The PDK used here is IHP SG13G2 with a modified .lib file: the timing, capacitance and power values were changed, while the .lef, .gds and wire RC files are unchanged. All results below are for the modified .lib, and differ from what the original PDK gives.

==> src/rtl/eeprom_req_arbiter_if.sv <==
// Bundle of requester-side and EEPROM-controller-side signals for eeprom_req_arbiter.
// slave = the arbiter's view; master = the hosts and EEPROM controller around it.
interface eeprom_req_arbiter_if #(
    parameter int ADDR_W = 11,
    parameter int DATA_W = 8
);
    logic              req0;
    logic              wr0;
    logic [ADDR_W-1:0] addr0;
    logic [DATA_W-1:0] wdata0;
    logic              done0;
    logic [DATA_W-1:0] rdata0;

    logic              req1;
    logic              wr1;
    logic [ADDR_W-1:0] addr1;
    logic [DATA_W-1:0] wdata1;
    logic              done1;
    logic [DATA_W-1:0] rdata1;

    logic              ee_rd;
    logic              ee_wr;
    logic [ADDR_W-1:0] ee_addr;
    logic [DATA_W-1:0] ee_data_o;
    logic              ee_data_oe;
    logic [DATA_W-1:0] ee_data_i;
    logic              ee_ack;
    logic              busy;
    logic              err;

    modport slave (
        input  req0, wr0, addr0, wdata0, req1, wr1, addr1, wdata1, ee_data_i, ee_ack,
        output done0, rdata0, done1, rdata1, ee_rd, ee_wr, ee_addr, ee_data_o, ee_data_oe,
               busy, err
    );

    modport master (
        output req0, wr0, addr0, wdata0, req1, wr1, addr1, wdata1, ee_data_i, ee_ack,
        input  done0, rdata0, done1, rdata1, ee_rd, ee_wr, ee_addr, ee_data_o, ee_data_oe,
               busy, err
    );
endinterface

==> src/rtl/eeprom_req_arbiter.sv <==
// Two-requester round-robin arbiter/sequencer in front of the EEPROM controller command port.
// Optional WAIT_ACK watchdog enabled by defining ARB_TIMEOUT_EN.
module eeprom_req_arbiter #(
    parameter int ADDR_W         = 11,
    parameter int DATA_W         = 8,
    parameter int GAP_CYCLES     = 4,
    parameter int TIMEOUT_CYCLES = 4096
) (
    input  logic                   clk,
    input  logic                   reset,
    eeprom_req_arbiter_if.slave    bus
);
    typedef enum logic [2:0] {IDLE, ISSUE, WAIT_ACK, COMPLETE, GAP} state_t;

    localparam logic [7:0] GAP_LAST = (GAP_CYCLES > 0) ? 8'(GAP_CYCLES - 1) : 8'd0;

    // Out-of-range configuration leaves an empty marker block in the elaborated hierarchy.
    if (GAP_CYCLES < 0 || GAP_CYCLES > 255 || TIMEOUT_CYCLES < 1) begin : g_param_out_of_range
    end

    state_t            state;
    state_t            state_nxt;
    logic              last_grant;
    logic              take;
    logic              pick;
    logic              op_wr;
    logic [ADDR_W-1:0] op_addr;
    logic [DATA_W-1:0] op_wdata;
    logic              ack_q;
    logic              ack_rise;
    logic              ack_pend;
    logic              ack_seen;
    logic [7:0]        gap_cnt;
    logic              timeout;
    logic              drive_bus;

    assign ack_rise = bus.ee_ack & ~ack_q;
    // An edge seen during ISSUE is carried into the first WAIT_ACK cycle.
    assign ack_seen = ack_rise | ack_pend;

    always_comb begin
        state_nxt = state;
        take      = 1'b0;
        pick      = last_grant;
        case (state)
            IDLE: begin
                if (bus.req0 || bus.req1) begin
                    take      = 1'b1;
                    pick      = (bus.req0 && bus.req1) ? ~last_grant : bus.req1;
                    state_nxt = ISSUE;
                end
            end
            ISSUE:    state_nxt = WAIT_ACK;
            WAIT_ACK: if (ack_seen || timeout) state_nxt = COMPLETE;
            COMPLETE: state_nxt = (GAP_CYCLES == 0) ? IDLE : GAP;
            GAP:      if (gap_cnt == GAP_LAST) state_nxt = IDLE;
            default:  state_nxt = IDLE;
        endcase
    end

    always_ff @(posedge clk) begin
        if (reset) begin
            state      <= IDLE;
            last_grant <= 1'b1;
            ack_q      <= 1'b0;
            ack_pend   <= 1'b0;
            gap_cnt    <= '0;
            op_wr      <= 1'b0;
            op_addr    <= '0;
            op_wdata   <= '0;
            bus.rdata0 <= '0;
            bus.rdata1 <= '0;
        end else begin
            state    <= state_nxt;
            ack_q    <= bus.ee_ack;
            ack_pend <= (state == ISSUE) && ack_rise;
            gap_cnt  <= (state == GAP) ? gap_cnt + 8'd1 : '0;
            if (take) begin
                last_grant <= pick;
                op_wr      <= pick ? bus.wr1    : bus.wr0;
                op_addr    <= pick ? bus.addr1  : bus.addr0;
                op_wdata   <= pick ? bus.wdata1 : bus.wdata0;
            end
            if (state == WAIT_ACK && ack_seen && !op_wr) begin
                if (last_grant) bus.rdata1 <= bus.ee_data_i;
                else            bus.rdata0 <= bus.ee_data_i;
            end
        end
    end

    // last_grant always names the requester that owns the operation in flight.
    assign drive_bus      = (state == ISSUE) || (state == WAIT_ACK);
    assign bus.ee_wr      = (state == ISSUE) &&  op_wr;
    assign bus.ee_rd      = (state == ISSUE) && !op_wr;
    assign bus.ee_addr    = drive_bus ? op_addr : '0;
    assign bus.ee_data_oe = drive_bus && op_wr;
    assign bus.ee_data_o  = bus.ee_data_oe ? op_wdata : '0;
    assign bus.done0      = (state == COMPLETE) && !last_grant;
    assign bus.done1      = (state == COMPLETE) &&  last_grant;
    assign bus.busy       = (state != IDLE);

`ifdef ARB_TIMEOUT_EN
    localparam int TO_W = $clog2(TIMEOUT_CYCLES + 1);
    localparam logic [TO_W-1:0] TO_LAST = TO_W'(TIMEOUT_CYCLES - 1);

    logic [TO_W-1:0] to_cnt;
    logic            to_flag;

    assign timeout = (state == WAIT_ACK) && (to_cnt == TO_LAST);

    always_ff @(posedge clk) begin
        if (reset) begin
            to_cnt  <= '0;
            to_flag <= 1'b0;
        end else begin
            to_cnt <= (state == WAIT_ACK) ? to_cnt + 1'b1 : '0;
            // A real ack in the same cycle as expiry wins over the timeout.
            if (state == WAIT_ACK) to_flag <= timeout && !ack_seen;
        end
    end

    assign bus.err = (state == COMPLETE) && to_flag;
`else
    assign timeout = 1'b0;
    assign bus.err = 1'b0;
`endif
endmodule

==> src/flat_wrapper.sv <==
// flat-port wrapper written by rule: the top's interface ports become plain ports
module eeprom_req_arbiter_flat 
#(
    parameter int ADDR_W         = 11,
    parameter int DATA_W         = 8,
    parameter int GAP_CYCLES     = 4,
    parameter int TIMEOUT_CYCLES = 4096
)
  (clk, reset, bus_req0, bus_wr0, bus_addr0, bus_wdata0, bus_req1, bus_wr1, bus_addr1, bus_wdata1, bus_ee_data_i, bus_ee_ack, bus_done0, bus_rdata0, bus_done1, bus_rdata1, bus_ee_rd, bus_ee_wr, bus_ee_addr, bus_ee_data_o, bus_ee_data_oe, bus_busy, bus_err);
  eeprom_req_arbiter_if #(.ADDR_W(ADDR_W), .DATA_W(DATA_W)) bus_i ();
  input  logic clk;
  input  logic reset;
  input wire logic [$bits(bus_i.req0)-1:0] bus_req0;
  input wire logic [$bits(bus_i.wr0)-1:0] bus_wr0;
  input wire logic [$bits(bus_i.addr0)-1:0] bus_addr0;
  input wire logic [$bits(bus_i.wdata0)-1:0] bus_wdata0;
  input wire logic [$bits(bus_i.req1)-1:0] bus_req1;
  input wire logic [$bits(bus_i.wr1)-1:0] bus_wr1;
  input wire logic [$bits(bus_i.addr1)-1:0] bus_addr1;
  input wire logic [$bits(bus_i.wdata1)-1:0] bus_wdata1;
  input wire logic [$bits(bus_i.ee_data_i)-1:0] bus_ee_data_i;
  input wire logic [$bits(bus_i.ee_ack)-1:0] bus_ee_ack;
  output wire logic [$bits(bus_i.done0)-1:0] bus_done0;
  output wire logic [$bits(bus_i.rdata0)-1:0] bus_rdata0;
  output wire logic [$bits(bus_i.done1)-1:0] bus_done1;
  output wire logic [$bits(bus_i.rdata1)-1:0] bus_rdata1;
  output wire logic [$bits(bus_i.ee_rd)-1:0] bus_ee_rd;
  output wire logic [$bits(bus_i.ee_wr)-1:0] bus_ee_wr;
  output wire logic [$bits(bus_i.ee_addr)-1:0] bus_ee_addr;
  output wire logic [$bits(bus_i.ee_data_o)-1:0] bus_ee_data_o;
  output wire logic [$bits(bus_i.ee_data_oe)-1:0] bus_ee_data_oe;
  output wire logic [$bits(bus_i.busy)-1:0] bus_busy;
  output wire logic [$bits(bus_i.err)-1:0] bus_err;
  assign bus_i.req0 = bus_req0;
  assign bus_i.wr0 = bus_wr0;
  assign bus_i.addr0 = bus_addr0;
  assign bus_i.wdata0 = bus_wdata0;
  assign bus_i.req1 = bus_req1;
  assign bus_i.wr1 = bus_wr1;
  assign bus_i.addr1 = bus_addr1;
  assign bus_i.wdata1 = bus_wdata1;
  assign bus_i.ee_data_i = bus_ee_data_i;
  assign bus_i.ee_ack = bus_ee_ack;
  assign bus_done0 = bus_i.done0;
  assign bus_rdata0 = bus_i.rdata0;
  assign bus_done1 = bus_i.done1;
  assign bus_rdata1 = bus_i.rdata1;
  assign bus_ee_rd = bus_i.ee_rd;
  assign bus_ee_wr = bus_i.ee_wr;
  assign bus_ee_addr = bus_i.ee_addr;
  assign bus_ee_data_o = bus_i.ee_data_o;
  assign bus_ee_data_oe = bus_i.ee_data_oe;
  assign bus_busy = bus_i.busy;
  assign bus_err = bus_i.err;
  eeprom_req_arbiter #(.ADDR_W(ADDR_W), .DATA_W(DATA_W), .GAP_CYCLES(GAP_CYCLES), .TIMEOUT_CYCLES(TIMEOUT_CYCLES)) u_core (.clk(clk), .reset(reset), .bus(bus_i));
endmodule
==> config.mk <==
export PLATFORM = ihp-sg13g2
export DESIGN_NAME = eeprom_req_arbiter_flat
export DESIGN_NICKNAME = d
export VERILOG_FILES = /design/src/rtl/eeprom_req_arbiter_if.sv /design/src/rtl/eeprom_req_arbiter.sv /design/src/flat_wrapper.sv
export SDC_FILE = /design/constraint.sdc
export NUM_CORES = 1
export LEC_CHECK = 0
export BUFFER_PORTS_ARGS = -buffer_cell sg13g2_buf_2
export CAP_MARGIN = 20
export CORE_MARGIN = 30
export CORE_UTILIZATION = 35
export CTS_BUF_LIST = sg13g2_buf_8 sg13g2_buf_16
export CTS_CLUSTER_DIAMETER = 100
export DETAILED_ROUTE_END_ITERATION = 10
export GPL_TIMING_DRIVEN = 0
export HOLD_SLACK_MARGIN = 0.1
export LIB_FILES = /design/modified/sg13g2_stdcell_typ_1p20V_25C.lib
export SKIP_CTS_REPAIR_TIMING = 1
export SLEW_MARGIN = 30
export SYNTH_ARGS = -nofsm -noshare
export SYNTH_HDL_FRONTEND = slang
export SYNTH_SLANG_ARGS = --single-unit
==> constraint.sdc <==
create_clock -name clk -period 0.8 [get_ports clk]
set_input_delay 0.2 -clock clk [delete_from_list [all_inputs] [get_ports clk]]
set_output_delay 0.2 -clock clk [all_outputs]
set_load 0.1 [all_outputs]
==> ihp-sg13g2_excerpts/config.mk <==
# Some lines of ihp-sg13g2/config.mk
# The design's config.mk overrides what is set with ?=.
export DONT_USE_CELLS += \
sg13g2_lgcp_1 \
sg13g2_sighold \
sg13g2_slgcp_1 \
sg13g2_dfrbp_2
export CORE_MARGIN ?= 17.5
export PLACE_DENSITY ?= 0.65
export MIN_ROUTING_LAYER    ?= Metal2
export MAX_ROUTING_LAYER    ?= Metal5
==> ihp-sg13g2_excerpts/tech.lef <==
# Some lines of ihp-sg13g2/lef/sg13g2_tech.lef
LAYER Metal2
  TYPE ROUTING ;
  DIRECTION VERTICAL ;
  PITCH 0.48 ;
  WIDTH 0.20 ;
END Metal2
LAYER Metal3
  TYPE ROUTING ;
  DIRECTION HORIZONTAL ;
  PITCH 0.42 ;
  WIDTH 0.20 ;
END Metal3
LAYER Metal4
  TYPE ROUTING ;
  DIRECTION VERTICAL ;
  PITCH 0.48 ;
  WIDTH 0.20 ;
END Metal4
LAYER Metal5
  TYPE ROUTING ;
  DIRECTION HORIZONTAL ;
  PITCH 0.42 ;
  WIDTH 0.20 ;
END Metal5
# Some lines of ihp-sg13g2/lef/sg13g2_stdcell.lef
SITE CoreSite
  CLASS CORE ;
  SIZE 0.48 BY 3.78 ;
END CoreSite
==> ihp-sg13g2_excerpts/setRC.tcl <==
# Some lines of ihp-sg13g2/setRC.tcl
# Resistance in kohm and capacitance in pF, per um of wire. Final timing uses extracted values instead.
set_layer_rc -layer Metal2 -resistance 2.53519E-03 -capacitance 1.69121E-04
set_layer_rc -layer Metal3 -resistance 1.54329E-03 -capacitance 1.82832E-04
set_layer_rc -layer Metal4 -resistance 6.31424E-04 -capacitance 1.66454E-04
set_layer_rc -layer Metal5 -resistance 6.84051E-04 -capacitance 8.57431E-05
set_wire_rc -signal -resistance 2.07259E-03 -capacitance 1.73072E-04
set_wire_rc -clock -resistance 2.48603E-03 -capacitance 1.44812E-04
==> ihp-sg13g2_excerpts/modified/cells.lib <==
/* modified .lib: these are not the original PDK's values */
/* An excerpt, not the whole library; the values are the modified ones that the flow read. Cells:
   for some kinds of gate, the type with the most instances after synthesis (run 1). Some cells of
   the worst setup path after layout (run 1) are included. Some of that path's arcs have their delay
   table, with only the index points near the path's slews and loads. Where several tables fit an
   arc's edges, the slowest sets its delay; tables that set no delay on this path are left out.
   Further tables are examples, with their first few index points only. Everything else is left out.
   */
/* /design/modified/sg13g2_stdcell_typ_1p20V_25C.lib (modified) */
library (sg13g2_stdcell_typ_1p20V_25C) {
  delay_model : table_lookup;
  capacitive_load_unit (1,pf);
  leakage_power_unit : "1pW";
  time_unit : "1ns";
  voltage_unit : "1V";
  nom_voltage : 1.2;
  power_lut_template (POWER_7x7ds1) {
    variable_1 : input_transition_time;
    variable_2 : total_output_net_capacitance;
  }
  lu_table_template (TIMING_DELAY_7x7ds1) {
    variable_1 : input_net_transition;
    variable_2 : total_output_net_capacitance;
  }
  power_lut_template (passive_POWER_7x1ds1) {
    variable_1 : input_transition_time;
  }
  cell (sg13g2_a21oi_1) {
    area : 9.072;
    cell_leakage_power : 54.949;
    pin (Y) {
      direction : "output";
      function : "!((A1*A2)+B1)";
      max_capacitance : 0.3;
      timing () {
        related_pin : "A1";
        timing_sense : negative_unate;
        timing_type : combinational;
        cell_rise (TIMING_DELAY_7x7ds1) {
          index_1 ("0.0186, 0.0966, 0.174");
          index_2 ("0.001, 0.0234");
          values ( \
            "0.0304916, 0.116157", \
            "0.0472211, 0.137255", \
            "0.0563788, 0.154994" \
          );
        }
      }
    }
    pin (A1) {
      direction : "input";
      capacitance : 0.00277281;
    }
    pin (A2) {
      direction : "input";
      capacitance : 0.00280553;
    }
    pin (B1) {
      direction : "input";
      capacitance : 0.00264803;
    }
  }
  cell (sg13g2_and2_1) {
    area : 9.072;
    cell_leakage_power : 49.5396;
    pin (X) {
      direction : "output";
      function : "(A*B)";
      max_capacitance : 0.3;
      internal_power () {
        related_pin : "B";
        rise_power (POWER_7x7ds1) {
          index_1 ("0.0186, 0.0966");
          index_2 ("0.001, 0.0234, 0.039");
          values ( \
            "0.00866145, 0.00910755, 0.00911015", \
            "0.00838818, 0.00878753, 0.0088943" \
          );
        }
      }
    }
    pin (A) {
      direction : "input";
      capacitance : 0.00264426;
    }
    pin (B) {
      direction : "input";
      capacitance : 0.00263756;
    }
  }
  cell (sg13g2_and2_2) {
    area : 10.8864;
    pin (X) {
      direction : "output";
      function : "(A*B)";
      max_capacitance : 0.6;
      timing () {
        related_pin : "A";
        timing_sense : positive_unate;
        timing_type : combinational;
        cell_rise (TIMING_DELAY_7x7ds1) {
          index_1 ("0.0186, 0.0966");
          index_2 ("0.001, 0.0468");
          values ( \
            "0.0574565, 0.111935", \
            "0.0829094, 0.137977" \
          );
        }
      }
    }
    pin (A) {
      direction : "input";
      capacitance : 0.00264019;
    }
    pin (B) {
      direction : "input";
      capacitance : 0.00265535;
    }
  }
  cell (sg13g2_buf_1) {
    area : 7.2576;
    cell_leakage_power : 37.5078;
    pin (X) {
      direction : "output";
      function : "A";
      max_capacitance : 0.3;
    }
    pin (A) {
      direction : "input";
      capacitance : 0.002535;
    }
  }
  cell (sg13g2_buf_16) {
    area : 45.36;
    pin (X) {
      direction : "output";
      function : "A";
      max_capacitance : 4.8;
      timing () {
        related_pin : "A";
        timing_sense : positive_unate;
        timing_type : combinational;
        cell_rise (TIMING_DELAY_7x7ds1) {
          index_1 ("0.0186, 0.0966");
          index_2 ("0.001, 0.3744");
          values ( \
            "0.0470145, 0.109151", \
            "0.0786324, 0.141772" \
          );
        }
      }
    }
    pin (A) {
      direction : "input";
      capacitance : 0.0190959;
    }
  }
  cell (sg13g2_dfrbpq_1) {
    area : 48.9888;
    cell_leakage_power : 183.786;
    pin (Q) {
      direction : "output";
      function : "IQ";
      max_capacitance : 0.3;
    }
    pin (CLK) {
      direction : "input";
      capacitance : 0.00318513;
      internal_power () {
        rise_power (passive_POWER_7x1ds1) {
          index_1 ("0.0186, 0.0966, 0.174");
          values ( \
            "0.0171225, 0.0165238, 0.0165647" \
          );
        }
      }
    }
    pin (D) {
      direction : "input";
      capacitance : 0.00163256;
    }
    pin (RESET_B) {
      direction : "input";
      capacitance : 0.00584966;
    }
    ff (IQ,IQN) {
      clear : "RESET_B'";
      clocked_on : "CLK";
      next_state : "D";
    }
  }
  cell (sg13g2_dfrbpq_2) {
    area : 50.8032;
    pin (Q) {
      direction : "output";
      function : "IQ";
      max_capacitance : 0.6;
      timing () {
        related_pin : "CLK";
        timing_sense : non_unate;
        timing_type : rising_edge;
        cell_fall (TIMING_DELAY_7x7ds1) {
          index_1 ("0.0186, 0.0966");
          index_2 ("0.001, 0.0468, 0.078");
          values ( \
            "0.185144, 0.254378, 0.293293", \
            "0.226854, 0.296008, 0.334966" \
          );
        }
      }
    }
    pin (CLK) {
      direction : "input";
      capacitance : 0.00319592;
    }
    pin (D) {
      direction : "input";
      capacitance : 0.00163677;
    }
    pin (RESET_B) {
      direction : "input";
      capacitance : 0.00590033;
    }
    ff (IQ,IQN) {
      clear : "RESET_B'";
      clocked_on : "CLK";
      next_state : "D";
    }
  }
  cell (sg13g2_inv_1) {
    area : 5.4432;
    cell_leakage_power : 28.9815;
    pin (Y) {
      direction : "output";
      function : "!(A)";
      max_capacitance : 0.3;
      timing () {
        related_pin : "A";
        timing_sense : negative_unate;
        timing_type : combinational;
        cell_rise (TIMING_DELAY_7x7ds1) {
          index_1 ("0.0186, 0.0966, 0.174");
          index_2 ("0.001, 0.0234");
          values ( \
            "0.0201534, 0.083199", \
            "0.0390367, 0.124831", \
            "0.0484701, 0.157809" \
          );
        }
      }
    }
    pin (A) {
      direction : "input";
      capacitance : 0.0025807;
    }
  }
  cell (sg13g2_mux2_1) {
    area : 18.144;
    cell_leakage_power : 160.12;
    pin (X) {
      direction : "output";
      function : "(!S*A0)+(S*A1)";
      max_capacitance : 0.3;
      timing () {
        related_pin : "A0";
        timing_sense : positive_unate;
        timing_type : combinational;
        cell_rise (TIMING_DELAY_7x7ds1) {
          index_1 ("0.0186, 0.0966, 0.174");
          index_2 ("0.001, 0.0234, 0.039");
          values ( \
            "0.0715415, 0.135491, 0.175688", \
            "0.103701, 0.167952, 0.208236", \
            "0.125585, 0.190644, 0.231058" \
          );
        }
      }
    }
    pin (A0) {
      direction : "input";
      capacitance : 0.00269713;
    }
    pin (A1) {
      direction : "input";
      capacitance : 0.00279807;
    }
    pin (S) {
      direction : "input";
      capacitance : 0.0048988;
    }
  }
  cell (sg13g2_nand2b_1) {
    area : 9.072;
    cell_leakage_power : 63.0228;
    pin (Y) {
      direction : "output";
      function : "!(!A_N*B)";
      max_capacitance : 0.3;
      timing () {
        related_pin : "A_N";
        timing_sense : positive_unate;
        timing_type : combinational;
        cell_rise (TIMING_DELAY_7x7ds1) {
          index_1 ("0.0186, 0.0966, 0.174");
          index_2 ("0.001, 0.0234");
          values ( \
            "0.0453182, 0.10228", \
            "0.0743338, 0.131792", \
            "0.0926333, 0.150617" \
          );
        }
      }
    }
    pin (A_N) {
      direction : "input";
      capacitance : 0.00257851;
    }
    pin (B) {
      direction : "input";
      capacitance : 0.00347918;
    }
  }
  cell (sg13g2_nor2_2) {
    area : 10.8864;
    pin (Y) {
      direction : "output";
      function : "!(A+B)";
      max_capacitance : 0.3;
      timing () {
        related_pin : "A";
        timing_sense : negative_unate;
        timing_type : combinational;
        cell_rise (TIMING_DELAY_7x7ds1) {
          index_1 ("0.0186, 0.0966");
          index_2 ("0.001, 0.0234, 0.039");
          values ( \
            "0.0263944, 0.071156, 0.101545", \
            "0.0420278, 0.0917217, 0.122644" \
          );
        }
      }
    }
    pin (A) {
      direction : "input";
      capacitance : 0.00533905;
    }
    pin (B) {
      direction : "input";
      capacitance : 0.00515597;
    }
  }
  cell (sg13g2_nor3_1) {
    area : 9.072;
    cell_leakage_power : 41.837;
    pin (Y) {
      direction : "output";
      function : "!(A+B+C)";
      max_capacitance : 0.3;
      internal_power () {
        related_pin : "C";
        rise_power (POWER_7x7ds1) {
          index_1 ("0.0186, 0.0966, 0.174");
          index_2 ("0.001, 0.0234");
          values ( \
            "0.00514109, 0.00570661", \
            "0.00490746, 0.00533531", \
            "0.00511128, 0.0052388" \
          );
        }
      }
    }
    pin (A) {
      direction : "input";
      capacitance : 0.0027701;
    }
    pin (B) {
      direction : "input";
      capacitance : 0.00278048;
    }
    pin (C) {
      direction : "input";
      capacitance : 0.00266686;
    }
  }
  cell (sg13g2_or4_1) {
    area : 14.5152;
    cell_leakage_power : 79.4298;
    pin (X) {
      direction : "output";
      function : "(A+B+C+D)";
      max_capacitance : 0.3;
      timing () {
        related_pin : "A";
        timing_sense : positive_unate;
        timing_type : combinational;
        cell_rise (TIMING_DELAY_7x7ds1) {
          index_1 ("0.0186, 0.0966");
          index_2 ("0.001, 0.0234, 0.039");
          values ( \
            "0.048636, 0.0987775, 0.130591", \
            "0.0796536, 0.129685, 0.161509" \
          );
        }
      }
    }
    pin (A) {
      direction : "input";
      capacitance : 0.00232906;
    }
    pin (B) {
      direction : "input";
      capacitance : 0.00224744;
    }
    pin (C) {
      direction : "input";
      capacitance : 0.00221795;
    }
    pin (D) {
      direction : "input";
      capacitance : 0.00214406;
    }
  }
  cell (sg13g2_tiehi) {
    area : 7.2576;
    cell_leakage_power : 23.8071;
    pin (L_HI) {
      direction : "output";
      function : "1";
    }
  }
  cell (sg13g2_xnor2_1) {
    area : 14.5152;
    pin (Y) {
      direction : "output";
      function : "!(A^B)";
      max_capacitance : 0.3;
      timing () {
        related_pin : "B";
        timing_sense : positive_unate;
        timing_type : combinational;
        when : "A";
        cell_fall (TIMING_DELAY_7x7ds1) {
          index_1 ("0.0186, 0.0966, 0.174");
          index_2 ("0.001, 0.0234");
          values ( \
            "0.0446027, 0.101178", \
            "0.064454, 0.122525", \
            "0.0773438, 0.136132" \
          );
        }
      }
    }
    pin (A) {
      direction : "input";
      capacitance : 0.004385;
    }
    pin (B) {
      direction : "input";
      capacitance : 0.00396888;
    }
  }
  cell (sg13g2_xor2_1) {
    area : 14.5152;
    cell_leakage_power : 64.686;
    pin (X) {
      direction : "output";
      function : "(A^B)";
      max_capacitance : 0.3;
    }
    pin (A) {
      direction : "input";
      capacitance : 0.00448131;
    }
    pin (B) {
      direction : "input";
      capacitance : 0.00400578;
    }
  }
}
Results with the modified .lib:
Cells and area after synthesis (run 1), for the excerpt's cell types
Cells by type: dfrbpq_1 (count 50, area 2449.4 µm²); nor3_1 (count 42, area 381.0 µm²); and2_1 (count 20, area 181.4 µm²); buf_1 (count 13, area 94.3 µm²); nand2b_1 (count 12, area 108.9 µm²); a21oi_1 (count 11, area 99.8 µm²); mux2_1 (count 9, area 163.3 µm²); xor2_1 (count 5, area 72.6 µm²); inv_1 (count 4, area 21.8 µm²); xnor2_1 (count 3, area 43.5 µm²); or4_1 (count 2, area 29.0 µm²); tiehi (count 1, area 7.3 µm²); other types (17) (count 98, area 945.3 µm²); all cells (count 270, area 4597.7 µm²).

Cell delays on the worst setup path of the routed design (run 1)
Loads are pin plus wire capacitance. Wire resistance can move a delay away from a plain table lookup.

Kind: flip-flop to output port. Launch clock arrival: 0.1493 ns.

Arc by arc: dfrbpq_2 (pins CLK->Q, edge in and out rise->fall, input wire delay 0.0000 ns, slew at the input 0.0295 ns, fanout 2, load capacitance 0.0165 pF, cell delay 0.2143 ns, arrival at the output 0.3636 ns); buf_8 (pins A->X, edge in and out fall->fall, input wire delay 0.0003 ns, slew at the input 0.0424 ns, fanout 6, load capacitance 0.0282 pF, cell delay 0.0704 ns, arrival at the output 0.4342 ns); xnor2_1 (pins B->Y, edge in and out fall->fall, input wire delay 0.0005 ns, slew at the input 0.0220 ns, fanout 2, load capacitance 0.0102 pF, cell delay 0.0687 ns, arrival at the output 0.5034 ns); nor2_2 (pins A->Y, edge in and out fall->rise, input wire delay 0.0001 ns, slew at the input 0.0483 ns, fanout 3, load capacitance 0.0130 pF, cell delay 0.0574 ns, arrival at the output 0.5609 ns); and2_2 (pins B->X, edge in and out rise->rise, input wire delay 0.0001 ns, slew at the input 0.0513 ns, fanout 2, load capacitance 0.0318 pF, cell delay 0.1066 ns, arrival at the output 0.6676 ns); buf_16 (pins A->X, edge in and out rise->rise, input wire delay 0.0008 ns, slew at the input 0.0564 ns, fanout 8, load capacitance 0.0359 pF, cell delay 0.0680 ns, arrival at the output 0.7364 ns); and2_2 (pins A->X, edge in and out rise->rise, input wire delay 0.0008 ns, slew at the input 0.0204 ns, fanout 1, load capacitance 0.0208 pF, cell delay 0.0814 ns, arrival at the output 0.8186 ns); buf_16 (pins A->X, edge in and out rise->rise, input wire delay 0.0002 ns, slew at the input 0.0408 ns, fanout 1, load capacitance 0.1043 pF, cell delay 0.0719 ns, arrival at the output 0.8906 ns).

Arrival: 0.8934 ns. Data required time: 0.6000 ns. Path slack: -0.2934 ns.

Results with the modified .lib:
==> impl_metrics.toml, run 1 <==
[timing]
fin_crit_ns = 1.093
fmax_mhz = 914.5
slew_headroom_pct = 92.62
tightest_slew_ns = 0.1850
fin_tns_setup_ns = -13.79
rsz0062_at_grt = "yes"
report.final.slew_viol_count = 0
layout_worst_path_cycle_share_pct = 136.7
fin_skew_ns = 0.002963
drv_fanout = 0
final-setup-viol-count = 62
hold_violations = 0
finalWorstSetupSlack_ns = -0.2935

[placement]
hpwlAfterDp_um = 9816
port_buffers = 93
gp_congestion = 0.5239

[clocking]
root_buffer = "buf_8"
numCtsBuffers = 9
clk_pin_slew_ns = 0.03
htree_num_levels = 3
numClockSinks = 50
clk_latency_ns = 0.15
cts_tree = "built"
clock_path_buffers = 2

[power_and_ir_drop]
p_sw_w = 0.002300
clkPwrFrac_pct = 15.9
p_leak_nw = 164.2
irDropWorstVdd_uv = 28470
swShare_pct = 21.82
p_int_w = 0.008241
power_density_nw_per_um2 = 1417
pwr-share-comb_pct = 28.3
seqPwrFrac_pct = 55.9

[drt]
drc_errors = 0
num_vias = 2479
drt_iter0_markers = 72
routedWlPerCell_um = 28.03
drtPass1Iterations = 4
final_antenna_net_count = 0
vias_per_cell = 5.286
drt_wl_total_um = 13150

[logic_synthesis]
syn_area_um2 = 4598
synth_most_common_cell = "dfrbpq_1"
ys_seq_area_share_pct = 53.28
yosys_most_used_dff = "dfrbpq_1"
yosys-top-cells-count = "dfrbpq_1, nor3_1, nor2_1, nor4_1, and2_1"
yosys.area.top_type = "dfrbpq_1"
synthCells = 270
ys_ff_latch = 50
synth.area.top_cells = "dfrbpq_1, nor3_1, nor2_1, nor4_1, and2_1"
synth_top_area_share_pct = 53.28
syn-mean-instance-area_um2 = 17.03
synth_warnings = 1
ys_types = 29

[setup_path]
critPathSlowestCell = "dfrbpq_2"
crit_path_end_kind = "output port"
startpoint_type = "flop"
crit_required_ns = 0.60
slowest_delay_ns = 0.21
crit_chain = "buf_8, xnor2_1, nor2_2, and2_2, buf_16, and2_2, buf_16"
cp_max_fo = 8
criticalPathCategory = "reg2out"
arrival_ns = 0.89

[final_layout]
drive_gt1_share_pct = 42.64
area_growth_syn_to_layout_pct = 61.80
insertedDiodeCount = 0
nets = 517
fin_util_pct = 57.42

[floorplanning]
pin_count = 95
die_width_um = 174.6
core_um2 = 12950
taps = 0
rows = 30
die-area_um2 = 30490
start_util_pct = 35.49
die_y_um = 174.6

[global_routing]
grt_pass1_vias = 2448
antenna_found_initial = 0
grt.overflow.total = 0
grtUsageTotal_pct = 5.224
grt_max_degree = 9
grt_pass1_wl_um = 17550

[min_path]
hp-class = "in2reg"

[status]
status = "finished, violations left"
violations = "setup timing"

[run]
maxCapViolations = 0
[power by group through the flow]
stage / Clock [W] / Sequential [W] / Combinational (W)
4_1_cts: 0.00171 / 0.00588 / 0.00198
6_report: 0.00167 / 0.00589 / 0.00298
3_3_place_gp: 0 / 0.00593 / 0.00187
5_1_grt: 0.00181 / 0.00590 / 0.00313
3_5_place_dp: 0 / 0.00593 / 0.00198
2_1_floorplan: 0 / 0.00597 / 0.00140
[final cells by class]
type                       count  area [µm²]
buffer                        17       250.4
clock buffer                   9       212.3
clock inverter                 7       38.10
fill                         686        5516
inverter                       5       39.92
multi-input combinational    194        2194
sequential                    50        2457
tie                           51       370.1
timing repair buffer         136        1878
[kinds of logic after synthesis]
logic type      Yosys count  synth area share, %
buf+inv                  24                5.012
other cells               2               0.3157
flops                    50                53.28
simple gates            166                33.15
compound gates           11                2.170
mux                       9                3.552
xor+xnor                  8                2.526
[per-layer routing]
| metal | vias to the layer above | GRT usage [%] | routed length, µm |
|---|---|---|---|
| Metal5 | - | 0 | 0 |
| Metal1 | 1312 | - | - |
| Metal4 | 0 | 0 | 466 |
| Metal2 | 1122 | 13.92 | 7553 |
| Metal3 | 45 | 7.674 | 5128 |
[through the flow]
step | instances | cell area, µm² | total power, W | hold slack (ns) | setup WS, ns
CTS | 446 | 6300 | 0.009577 | 0.1799 | -0.6148
global route | 469 | 7439 | 0.01084 | 0.1791 | -0.3561
finish | 469 | 7439 | 0.01054 | 0.1937 | -0.2935
detailed placement | 430 | 6049 | 0.007907 | 0.2815 | -0.4365
global placement | 412 | 5919 | 0.007803 | 0.2793 | -0.1811
floorplan | 319 | 5075 | 0.007364 | 0.2554 | -0.07965
[registers in the layout, indices dropped and copies added, names as in the netlist, 3 cells and up]
register / cells
u_core.bus.rdata1: 8
u_core.op_addr: 11
u_core.op_wdata: 8
u_core.bus.rdata0: 8
u_core.gap_cnt: 8
u_core.state: 3
[cells in the final DEF (no fill, tap or decap), types with 4 or more instances in the layout]
cell,synthesis,routed
a21oi_1,11,10
nor2_2,0,6
xor2_1,5,5
nand2b_1,12,10
buf_1,13,29
nor3_1,42,20
dfrbpq_2,0,4
nor4_2,1,6
and2_2,0,19
mux2_1,9,9
nand2_1,11,11
buf_16,0,6
buf_2,2,74
buf_4,1,7
nor2_1,35,29
nor4_1,21,16
inv_1,4,9
buf_8,3,46
nor2b_1,10,9
nand3_1,4,4
tiehi,1,50
dfrbpq_1,50,46
nor3_2,2,24
[final timing paths]
| kind | from | end | slack (ns) | cells after the start |
|---|---|---|---|---|
| max reg2reg | u_core.state[1] | u_core.op_wdata[7] | -0.25 | 10 |
| max | u_core.state[0] | bus_ee_data_o[4] | -0.29 | 7 |
| min reg2reg | u_core.op_wdata[6] | u_core.op_wdata[6] | 0.29 | 2 |
| min | bus_ee_ack | u_core.ack_q | 0.19 | 2 |
[worst max-delay path: cells and delay by family, from the launching register on]
family                 cells  cell delay, ns
AND/OR/NAND/NOR            3            0.25
buffers and inverters      3            0.21
flip-flops                 1            0.21
XOR/XNOR                   1            0.07
Power figures use the tool's default switching activity.
==> inputs of run 2 (changes only) <==
--- a/config.mk
+++ b/config.mk
@@ -8,13 +8,14 @@
 export BUFFER_PORTS_ARGS = -buffer_cell sg13g2_buf_2
 export CAP_MARGIN = 20
 export CORE_MARGIN = 30
-export CORE_UTILIZATION = 35
+export CORE_UTILIZATION = 40
 export CTS_BUF_LIST = sg13g2_buf_8 sg13g2_buf_16
 export CTS_CLUSTER_DIAMETER = 100
 export DETAILED_ROUTE_END_ITERATION = 10
 export GPL_TIMING_DRIVEN = 0
 export HOLD_SLACK_MARGIN = 0.1
 export LIB_FILES = /design/modified/sg13g2_stdcell_typ_1p20V_25C.lib
+export PLACE_DENSITY = 0.69
 export SKIP_CTS_REPAIR_TIMING = 1
 export SLEW_MARGIN = 30
 export SYNTH_ARGS = -nofsm -noshare
Results with the modified .lib:
==> run 2 against run 1 <==
Compared with the run above: worst setup slack worse by 0.037 ns; fmax shrank 3.3%; the flow still finishes with violations (setup timing); sequential power about the same; sequential share of layout area down 1.2 points; via count grew 4.8%; non-clock buffer count up 3; final cell count increased by 0.64%; critical endpoint is now bus_ee_data_o[0]; clock power about the same; flip-flop and latch count is the same.
==> impl_metrics.toml, run 2 (synthesized netlist as in run 1, its figures left out) <==
[final_layout]
nets = 520
drive_gt1_share_pct = 46.40
final_common_cell = "buf_2"
top_register = "u_core.op_addr"
area_growth_syn_to_layout_pct = 68.15
nFillCells = 520
fin_util_pct = 68.55
insertedDiodeCount = 0
seqCellArea_um2 = 2457
layout_common_cells = "buf_2, tiehi, dfrbpq_1, buf_8, nor3_2"
multi_input_area_um2 = 2346
largest_reg_flops = 11

[global_routing]
grt_pass1_wl_um = 17880
grtUsageTotal_pct = 5.777
grt_max_degree = 9
grt.overflow.total = 0
antenna_found_initial = 0
grt_pass1_vias = 2483

[drt]
drtPass1Iterations = 4
num_vias = 2597
vias_per_cell = 5.502
routedWlPerCell_um = 29.40
drc_errors = 0
drt_iter0_markers = 118
final_antenna_net_count = 0
drt_wl_total_um = 13880

[min_path]
hp-start = "bus_ee_data_i[1]"
hp-class = "in2reg"
hold_depth = 3
hold_end = "u_core.bus.rdata0[1]"

[placement]
port_buffers = 93
gp_congestion = 0.5350
hpwlAfterDp_um = 9831

[power_and_ir_drop]
irDropWorstVdd_uv = 22830
power_density_nw_per_um2 = 1403
p_leak_nw = 116.2
finalPower_w = 0.01085

[clocking]
clk_pin_slew_ns = 0.03
clock_path_buffers = 2
clk_latency_ns = 0.15
root_buffer = "buf_8"
htree_num_levels = 3
numClockSinks = 50
numCtsBuffers = 9
cts_tree = "built"

[floorplanning]
die_width_um = 167.2
die-area_um2 = 27960
pin_count = 95
rows = 28
core_um2 = 11280
taps = 0
start_util_pct = 40.77
die_y_um = 167.2

[setup_path]
ff2ff_setup_slack_ns = -0.28
cp_max_fo = 8
reg2reg_depth = 11
arrival_ns = 0.93
crit_path_end_kind = "output port"
r2r-start = "u_core.state[0]"
startpoint = "u_core.state[0]"
criticalPathCategory = "reg2out"
r2r-end = "u_core.op_addr[2]"
startpoint_type = "flop"
crit_required_ns = 0.60

[timing]
hold_slack_ns = 0.1957
final-setup-viol-count = 70
fmax_mhz = 884.6
layout_worst_path_cycle_share_pct = 141.3
fin_skew_ns = 0.003189
fin_crit_ns = 1.130
hold_violations = 0
finalWorstSetupSlack_ns = -0.3305
slew_headroom_pct = 91.97
report.final.slew_viol_count = 0
tightest_slew_ns = 0.2013
fin_tns_setup_ns = -15.62
rsz0062_at_grt = "yes"
drv_fanout = 0

[run]
maxCapViolations = 0

[status]
violations = "setup timing"
status = "finished, violations left"
-- run 2: how the worst max path moves through the flow --
stage / end / slack [ns] / cells after the start
after floorplan: bus_ee_data_o[0] / -0.08 / 5
after global placement: bus_ee_addr[3] / -0.17 / 5
after detailed placement: bus_ee_data_o[2] / -0.42 / 8
after CTS: bus_ee_data_o[2] / -0.60 / 8
after global routing: bus_ee_data_o[1] / -0.39 / 8
final: bus_ee_data_o[0] / -0.33 / 8
-- run 2: report_power, final --
part	internal, W	switching, W
clock network	0.000944	0.000733
logic	0.00169	0.00158
registers	0.00579	0.000109
total	0.00842	0.00243
-- run 2: worst max-delay path, cell delays in order, from the launching register on --
cell      delay (ns)
dfrbpq_2        0.22
buf_8           0.07
xnor2_1         0.07
nor2_2          0.05
and2_1          0.08
buf_8           0.07
buf_16          0.06
and2_2          0.08
buf_8           0.09
-- run 2: area by class of cell --
cell class	count	area share, %
Tie cell	51	4.788
Buffer	17	3.168
Sequential cell	50	31.78
Clock inverter	7	0.4928
Clock buffer	9	2.746
Multi-Input combinational cell	194	30.35
Timing Repair Buffer	139	26.12
Inverter	5	0.5632
-- run 2: metal layers --
layer / track usage, % / up-vias / wire, µm
Metal5: 0 / - / 0
Metal4: 0.3164 / 0 / 580
Metal3: 8.405 / 67 / 5282
Metal2: 15.19 / 1213 / 8012
Metal1: - / 1317 / -
-- run 2: through the flow --
step / cell area (µm²) / cells / setup slack (ns)
final: 7731 / 472 / -0.3305
after global routing: 7731 / 472 / -0.3908
after CTS: 6300 / 446 / -0.5986
after detailed placement: 6049 / 430 / -0.4201
after global placement: 5919 / 412 / -0.1714
after floorplan: 5075 / 319 / -0.07965
==> inputs of run 3 (changes only) <==
==> constraint.sdc (replaced) <==
create_clock -name clk -period 0.8 [get_ports clk]
set_input_delay 0.12 -clock clk [delete_from_list [all_inputs] [get_ports clk]]
set_output_delay 0.12 -clock clk [all_outputs]
set_load 0.1 [all_outputs]
Results with the modified .lib:
==> run 3 against run 2 <==
Compared with the run above: the run still ends with setup timing unresolved; critical endpoint is now u_core.op_addr[4]; total power fell by 0.14%; final cell count fell by 1.5%; largest cell class unchanged; count of clock-buffer cells in the layout did not move; design area rose by 0.33%; combinational power barely moved; fmax rose by 9.9%; die area did not move.
==> impl_metrics.toml, run 3 (synthesized netlist as in run 1, its figures left out) <==
[power_and_ir_drop]
p_leak_nw = 118.3
irDropWorstVdd_uv = 18050
power_density_nw_per_um2 = 1397

[final_layout]
insertedDiodeCount = 0
final_common_cell = "buf_2"
top_register = "u_core.op_addr"
largest_reg_flops = 11
nFillCells = 499
nets = 514
area_growth_syn_to_layout_pct = 68.71
instances_no_fill = 465
layout_common_cells = "buf_2, tiehi, dfrbpq_1, buf_8, nor3_2"
drive_gt1_share_pct = 50.32

[global_routing]
grt_max_degree = 9
grtUsageTotal_pct = 5.780
antenna_found_initial = 0
grt_pass1_vias = 2419
grt.overflow.total = 0
grt_pass1_wl_um = 17920

[setup_path]
criticalPathCategory = "reg2reg"
critPathSlowestCell = "dfrbpq_2"
arrival_ns = 1.05
crit_path_end_kind = "flop"
startpoint_type = "flop"
critPathTopFamily = "buffers and inverters"
crit_chain = "buf_8, nor3_2, buf_2, a21oi_2, nand2b_2, buf_8, buf_16, nor3_2, nor4_2"
cp_max_fo = 8
ff2ff_setup_slack_ns = -0.23
critPathBufInv = 4
crit_required_ns = 0.82
path_depth = 9
reg2reg_depth = 9
r2r-end = "u_core.op_addr[4]"
slowest_delay_ns = 0.21
r2r-start = "u_core.state[0]"

[clocking]
numCtsBuffers = 9
htree_num_levels = 3
clock_path_buffers = 2
root_buffer = "buf_8"
numClockSinks = 50
clk_pin_slew_ns = 0.03
cts_tree = "built"
clk_latency_ns = 0.15

[timing]
hold_violations = 0
drv_fanout = 0
fin_crit_ns = 1.029
rsz0062_at_grt = "yes"
report.final.slew_viol_count = 0
tightest_slew_ns = 0.1911
slew_headroom_pct = 92.38
fin_skew_ns = 0.003420
fmax_mhz = 971.9
final-setup-viol-count = 64
finalWorstSetupSlack_ns = -0.2289
layout_worst_path_cycle_share_pct = 128.6

[run]
maxCapViolations = 0

[min_path]
hold_end = "u_core.ack_q"
hp-start = "reset"
hp-class = "in2reg"
hold_depth = 2

[drt]
num_vias = 2516
drtPass1Iterations = 4
drc_errors = 0
drt_wl_total_um = 14030
drt_iter0_markers = 148
routedWlPerCell_um = 30.17
final_antenna_net_count = 0
vias_per_cell = 5.411

[floorplanning]
rows = 28
taps = 0
start_util_pct = 40.77
die-area_um2 = 27960
die_y_um = 167.2
die_width_um = 167.2
pin_count = 95
core_um2 = 11280

[status]
status = "finished, violations left"
violations = "setup timing"

[placement]
pre_cts_slack_ns = -0.4007
hpwlAfterDp_um = 9912
gp_congestion = 0.5405
dp_cells = 430
port_buffers = 93
==> run 3: power breakdown <==
part           total (W)  switching [W]  internal (W)
Clock            0.00166       0.000718      0.000938
Combinational    0.00328        0.00158       0.00170
Sequential       0.00590       0.000110       0.00579
==> run 3: worst max-delay path by stage <==
stage	start	endpoint	slack, ns
final	u_core.state[0]	u_core.op_addr[4]	-0.23
after global routing	u_core.state[0]	bus_ee_data_o[7]	-0.28
after CTS	u_core.state[0]	bus_ee_data_o[7]	-0.55
after detailed placement	u_core.state[0]	u_core.op_addr[2]	-0.40
after global placement	u_core.state[0]	bus_ee_addr[0]	-0.21
after floorplan	u_core.state[2]	bus_done0	-0.08
==> run 3: stage by stage <==
| step | utilization, % | cell area [µm²] | total power (W) | setup TNS (ns) | hold slack [ns] |
|---|---|---|---|---|---|
| global route | 68.77 | 7757 | 0.01111 | -13.59 | 0.1046 |
| floorplan | - | 5060 | 0.007353 | -1.327 | 0.1754 |
| CTS | 55.68 | 6280 | 0.009548 | -21.57 | 0.09867 |
| global placement | 52.35 | 5904 | 0.007792 | -6.773 | 0.2628 |
| detailed placement | 53.51 | 6035 | 0.007907 | -16.95 | 0.2563 |
| finish | 68.77 | 7757 | 0.01083 | -10.78 | 0.1151 |
==> run 3: cell type report <==
class / count / area (µm²) / share of cell area, %
Buffer: 18 / 310.3 / 4.000
Tie cell: 51 / 370.1 / 4.772
Multi-Input combinational cell: 194 / 2357 / 30.39
Timing Repair Buffer: 132 / 1978 / 25.50
Inverter: 5 / 38.10 / 0.4912
Sequential cell: 50 / 2459 / 31.70
Clock buffer: 9 / 212.3 / 2.737
Clock inverter: 6 / 32.66 / 0.4211
==> run 3: metal layers <==
metal	part of all wire, %	routed length (µm)	vias to the layer above	track usage (%)
Metal1	-	-	1296	-
Metal2	59	8303	1150	15.79
Metal3	37	5234	70	8.196
Metal4	3.5	492	0	0
Metal5	0	0	-	0
